===== src/rtl/sb_pkt_xform_pkg.sv =====
// -----------------------------------------------------------------------------
// sb_pkt_xform_pkg
// Shared types and helpers for the switchboard packet transformer.
//   xf_mode_e  : per-byte operation selector (PASS / ADD / XOR / SUB)
//   xform_byte : applies one operation to a single byte, modulo 256
// -----------------------------------------------------------------------------
package sb_pkt_xform_pkg;

    typedef enum logic [1:0] {
        XF_PASS = 2'd0,
        XF_ADD  = 2'd1,
        XF_XOR  = 2'd2,
        XF_SUB  = 2'd3
    } xf_mode_e;

    // Byte-local operation: 8-bit result width gives the mod-256 wrap and
    // guarantees no carry/borrow leaks into the neighbouring byte.
    function automatic logic [7:0] xform_byte(xf_mode_e m, logic [7:0] b, logic [7:0] op);
        logic [7:0] r;
        case (m)
            XF_ADD:  r = b + op;
            XF_XOR:  r = b ^ op;
            XF_SUB:  r = b - op;
            default: r = b;
        endcase
        return r;
    endfunction

endpackage


===== src/rtl/sb_pkt_fifo.sv =====
// -----------------------------------------------------------------------------
// sb_pkt_fifo
// Synchronous DEPTH-entry FIFO with registered storage; the head entry is
// presented on rdata whenever the FIFO is not empty.
// Ports:
//   clk, rst       : clock, synchronous active-high reset
//   push, wdata    : write request and data (ignored while full)
//   pop            : read request (ignored while empty)
//   rdata          : head entry
//   full, empty    : occupancy flags, derived from registered count
// -----------------------------------------------------------------------------
module sb_pkt_fifo #(
    parameter int W     = 8,
    parameter int DEPTH = 2
) (
    input  logic         clk,
    input  logic         rst,
    input  logic         push,
    input  logic [W-1:0] wdata,
    input  logic         pop,
    output logic [W-1:0] rdata,
    output logic         full,
    output logic         empty
);

    localparam int AW = (DEPTH > 1) ? $clog2(DEPTH) : 1;
    localparam logic [AW:0] FULL_CNT = (AW + 1)'(DEPTH);

    logic [W-1:0]  mem_q [DEPTH];
    logic [AW-1:0] wr_q, wr_d;
    logic [AW-1:0] rd_q, rd_d;
    logic [AW:0]   cnt_q, cnt_d;
    logic          push_ok, pop_ok;

    assign full    = (cnt_q == FULL_CNT);
    assign empty   = (cnt_q == '0);
    assign push_ok = push && !full;
    assign pop_ok  = pop && !empty;
    assign rdata   = mem_q[rd_q];

    // Power-of-two DEPTH lets the pointers wrap by plain overflow.
    always_comb begin
        wr_d  = wr_q;
        rd_d  = rd_q;
        cnt_d = cnt_q;
        if (push_ok) begin
            wr_d = wr_q + AW'(1);
        end
        if (pop_ok) begin
            rd_d = rd_q + AW'(1);
        end
        if (push_ok && !pop_ok) begin
            cnt_d = cnt_q + (AW + 1)'(1);
        end else if (pop_ok && !push_ok) begin
            cnt_d = cnt_q - (AW + 1)'(1);
        end
    end

    // Storage is cleared on reset so the outputs read as zero afterwards.
    always_ff @(posedge clk) begin
        if (rst) begin
            wr_q  <= '0;
            rd_q  <= '0;
            cnt_q <= '0;
            for (int i = 0; i < DEPTH; i++) begin
                mem_q[i] <= '0;
            end
        end else begin
            wr_q  <= wr_d;
            rd_q  <= rd_d;
            cnt_q <= cnt_d;
            if (push_ok) begin
                mem_q[wr_q] <= wdata;
            end
        end
    end

endmodule


===== src/rtl/sb_pkt_xform.sv =====
// -----------------------------------------------------------------------------
// sb_pkt_xform
// Per-byte packet transformer between two SB valid/ready endpoints.
// Ports:
//   clk, rst            : clock, synchronous active-high reset
//   mode, operand       : per-byte operation and its byte operand
//   in_data/dest/last   : input beat, qualified by in_valid / in_ready
//   out_data/dest/last  : transformed beat, qualified by out_valid / out_ready
//   pkt_count           : number of accepted last-beats (wraps)
//   done                : sticky flag, set when an all-ones beat is accepted
// -----------------------------------------------------------------------------
module sb_pkt_xform
    import sb_pkt_xform_pkg::*;
#(
    parameter int DW    = 256,
    parameter int DEPTH = 2
) (
    input  logic          clk,
    input  logic          rst,
    input  logic [1:0]    mode,
    input  logic [7:0]    operand,
    input  logic [DW-1:0] in_data,
    input  logic [31:0]   in_dest,
    input  logic          in_last,
    input  logic          in_valid,
    output logic          in_ready,
    output logic [DW-1:0] out_data,
    output logic [31:0]   out_dest,
    output logic          out_last,
    output logic          out_valid,
    input  logic          out_ready,
    output logic [31:0]   pkt_count,
    output logic          done
);

    localparam int NB = DW / 8;
    localparam int W  = DW + 33;

    logic [DW-1:0] xf_data;
    logic [W-1:0]  head;
    logic          fifo_full, fifo_empty;
    logic          accept;
    logic [31:0]   pkt_count_q, pkt_count_d;
    logic          done_q, done_d;

    // mode/operand only matter on the accepting edge because the result is
    // captured into the buffer there.
    for (genvar i = 0; i < NB; i++) begin : g_byte
        assign xf_data[i*8 +: 8] = xform_byte(xf_mode_e'(mode), in_data[i*8 +: 8], operand);
    end

    // Ready comes from the registered full flag only, so out_ready never
    // reaches in_ready combinationally; held low while reset is applied.
    assign in_ready  = !fifo_full && !rst;
    assign accept    = in_valid && in_ready;
    assign out_valid = !fifo_empty;

    sb_pkt_fifo #(
        .W     (W),
        .DEPTH (DEPTH)
    ) u_fifo (
        .clk   (clk),
        .rst   (rst),
        .push  (accept),
        .wdata ({in_last, in_dest, xf_data}),
        .pop   (out_ready),
        .rdata (head),
        .full  (fifo_full),
        .empty (fifo_empty)
    );

    assign out_data = head[DW-1:0];
    assign out_dest = head[DW +: 32];
    assign out_last = head[W-1];

    always_comb begin
        pkt_count_d = pkt_count_q;
        done_d      = done_q;
        if (accept && in_last) begin
            pkt_count_d = pkt_count_q + 32'd1;
        end
        if (accept && (&in_data)) begin
            done_d = 1'b1;
        end
    end

    always_ff @(posedge clk) begin
        if (rst) begin
            pkt_count_q <= '0;
            done_q      <= 1'b0;
        end else begin
            pkt_count_q <= pkt_count_d;
            done_q      <= done_d;
        end
    end

    assign pkt_count = pkt_count_q;
    assign done      = done_q;

endmodule


===== config.mk =====
export PLATFORM = ihp-sg13g2
export DESIGN_NAME = sb_pkt_xform
export DESIGN_NICKNAME = d
export VERILOG_FILES = /design/src/rtl/sb_pkt_xform_pkg.sv /design/src/rtl/sb_pkt_fifo.sv /design/src/rtl/sb_pkt_xform.sv
export SDC_FILE = /design/constraint.sdc
export NUM_CORES = 2
export LEC_CHECK = 0
export BUFFER_PORTS_ARGS = -buffer_cell sg13g2_buf_2
export CAP_MARGIN = 20
export CORE_MARGIN = 20
export CORE_UTILIZATION = 25
export CTS_BUF_LIST = sg13g2_buf_8
export DETAILED_ROUTE_END_ITERATION = 16
export GPL_ROUTABILITY_DRIVEN = 0
export SLEW_MARGIN = 40
export SYNTH_ARGS = -nofsm -noshare
export SYNTH_HDL_FRONTEND = slang
export SYNTH_SLANG_ARGS = --single-unit

===== constraint.sdc =====
create_clock -name clk -period 1.9 [get_ports clk]
set_input_delay 0.285 -clock clk [delete_from_list [all_inputs] [get_ports clk]]
set_output_delay 0.285 -clock clk [all_outputs]
set_load 0.01 [all_outputs]

==> run summary <==
Cells after Synth: 6474
Avg Inst Size Synth: 13.87 um^2
Die width: 639.3 um
Clock transition at path regs: 0.04 ns
# Taps: 0
CP max-delay cell: a221oi_1
Initial Utilization: 0.2526
Initial antenna violation count: 57
Final Setup Violations: 0
Worst path max stage delay: 0.30 ns
R2R Setup Slk: 0.17 ns
DIE AREA: 408700 um^2
Clock buffer count from CTS: 97
Root Driver: buf_8
Number of port buffers: 626
Worst r2r dst: pkt_count[31]
Largest net degree at the start of global routing: 17
Max IR drop VDD: 14.23 mV
Worst Hold End: u_fifo.cnt_q[1]
Area of the multi-input gates: 51310 um^2
Failing checks: max-fanout violations
Status: complete, but fails checks
H-Tree Depth: 4
Flops & latches, synth: 616
Hold path cells: 3
Final hold vios: 0
Dpl ws: -0.5130 ns
Critical path depth: 15
Hold WS: 0.1336 ns
Post-synth top area share: 0.3361
Pins over their fanout limit: 1
Count of different cell masters after synthesis: 40
Overall die height: 639.3 um
CP Launch Type: input pin
Crit path capture type: flip-flop
Worst r2r src: u_fifo.cnt_q[1]
Crit path time final: 1.900 ns
CTS Buffer Depth: 3
Vias: 55880
Vias in the first global route: 53370
Top fanout value on the critical path: 8
Vias/cell: 6.524
Power Dens Cells: 325.0 nW/um^2
Req. time, crit path: 2.19 ns
Residual DRC count: 0
Worst slew margin: 0.8335
Register area: 30180 um^2
Crit share post-route: 0.9997
Final nets: 8844
Clock Latency Late Sink: 0.43 ns
Total global routing overflow: 0
Boundary Pins: 627
Mapped cell area: 89790 um^2
Worst setup margin: 0.0004781 ns
Post-synthesis mux area share: 0.06590
Combinational family with the most area after synthesis: simple AND/OR/NAND/NOR gates
CTS tree: built
Post-route ant nets: 0
Clock sink count: 616
CP arrival: 2.19 ns
Clk_skew: 0.01807 ns
Largest cells by area after synthesis: dfrbpq_1, o21ai_1, nand3b_1, mux2_1, buf_1
P_leak: 15790 nW
1st-iter DRT viols: 4793
Final-report max-slew violation count: 0
First-pass GRT wire length: 457400 um
Fin cells: 8566
TNS Setup: 0 ns
Post-synthesis compound-gate area fraction: 0.1851
Worst Hold Class: input pin to flip-flop
Global Route Usage Sum: 0.1013
Drt pass-1 iters: 5
Buf/Inv on CP: 6
Fill count: 23770
Share of post-route cells with drive strength above 1: 0.1630
Final WL: 335700 um
Core Box Area: 355500 um^2
Critical path cell sequence: buf_8 > nand3_1 > buf_2 > buf_1 > a21oi_1 > a221oi_1 > a21oi_2 > buf_1 > nor3_1 > buf_2 > or2_1 > a21oi_1 > buf_1 > o21ai_1 > nand4_1
Post-DP HPWL: 287100 um
Post-synth top flop: dfrbpq_1
Crit path max-delay family: compound AO/OA/AOI/OAI gates
Seq/Total Area, Yosys: 0.3361
Slew of the pin with the lowest slew margin: 0.4175 ns
RSZ-0062 raised after global routing: true
Setup CP Type: input pin to flip-flop
Layout area overhead: 24.82%
Synth area leader: dfrbpq_1
Max_cap viols: 0
XOR/XNOR share of the synthesized area: 0.06353
Min-delay src: out_ready
Average routed wire per standard cell: 39.19 um
Fmax: 526.4 MHz
Count of warnings emitted by yosys: 1
Simple logic cell fraction of the synthesized area: 0.2555
Worst r2r path cells: 9
Row cnt: 157
CP dominant cell by count: buf_1
Inst Count DP: 8383
-- where the power goes --
| group | switching, mW | total, mW | internal (mW) |
|---|---|---|---|
| sequential | 0.314 | 19.1 | 18.8 |
| clock | 3.65 | 7.50 | 3.83 |
| combinational | 5.62 | 9.85 | 4.23 |
-- how the worst max path moves through the flow --
stage	startpoint	end
6_report	mode[1]	u_fifo.mem_q[1][191]
5_1_grt	mode[0]	u_fifo.mem_q[1][47]
4_1_cts	flip-flop	out_data[126]
3_5_place_dp	mode[0]	u_fifo.mem_q[1][15]
3_3_place_gp	mode[0]	u_fifo.mem_q[1][124]
2_1_floorplan	operand[0]	u_fifo.mem_q[1][135]
-- worst min-delay path, cell delays in order --
cell,delay (ns)
buf_2,0.08
o21ai_1,0.07
nor2b_1,0.07
-- synthesized netlist by cell type, types with 66 or more instances --
cell type  number
xor2_1         85
nand2_1       296
buf_2         146
a221oi_1      106
a21o_1         69
nand4_1       148
inv_1          68
nor3_1        169
nor2b_1        71
mux2_1        325
nand3_1       305
nor2_1        366
o21ai_1      1053
nand3b_1      497
a21oi_1       432
and2_1         74
buf_1         772
nand2b_1      225
xnor2_1       308
a22oi_1        66
dfrbpq_1      616
-- metrics by stage --
step	instance area, um^2	total power, mW	util
floorplan	94310	24.45	-
global placement	108200	28.65	0.3044
detailed placement	108300	28.84	0.3046
CTS	111300	36.29	0.3131
global route	112100	37.80	0.3152
finish	112100	36.43	0.3153
-- cell usage in the layout, fill, tap and decap left out, types with 293 or more instances in the layout --
cell      Yosys  routed
xnor2_1     308     308
o21ai_1    1053    1053
nand2_1     296     293
buf_1       772    1057
mux2_1      325     310
dfrbpq_1    616     615
nor2_1      366     360
nand3b_1    497     497
a21oi_1     432     419
nand3_1     305     305
tiehi         1     616
buf_2       146     916
-- timing repair --
item,4_1_cts,5_1_grt
hold buffers,33,0
endpoints found under the hold margin,67,0
pin swaps,2,28
setup endpoints to repair,97,312
setup buffers,2,26
gates resized for setup,28,91
-- cells by family (layout without fill, tap and decap cells) --
group	after synthesis	in the layout
xor gates and xnor gates	393	393
muxes	326	326
buffers and inverters	1048	2509
DFF	616	616
AOI/OAI and AO/OA	1727	1727
and+or+nand+nor	2363	2363
other	1	632
-- registers in the layout, indices dropped and copies added (netlist names), named ones only --
signal        cells
pkt_count        32
u_fifo.cnt_q      2
u_fifo.rd_q       1
u_fifo.mem_q    578
done              1
u_fifo.wr_q       1
-- per-layer routing --
metal / global-route usage / vias to the layer above / wire length (um)
Metal2: 0.2181 / 25990 / 145900
Metal4: 0.01437 / 195 / 27540
Metal3: 0.1745 / 3040 / 158800
Metal5: 0.002657 / - / 3518
Metal1: - / 26660 / -
-- cell type report --
class,count,area share
multi-input combinational,4809,0.4578
clock buffer,98,0.02062
timing repair buffer,2331,0.2075
clock inverter,10,0.0006799
antenna,16,0.0007771
tie,616,0.03989
inverter,70,0.003432
sequential,616,0.2693
Power figures use the tool's default switching activity.
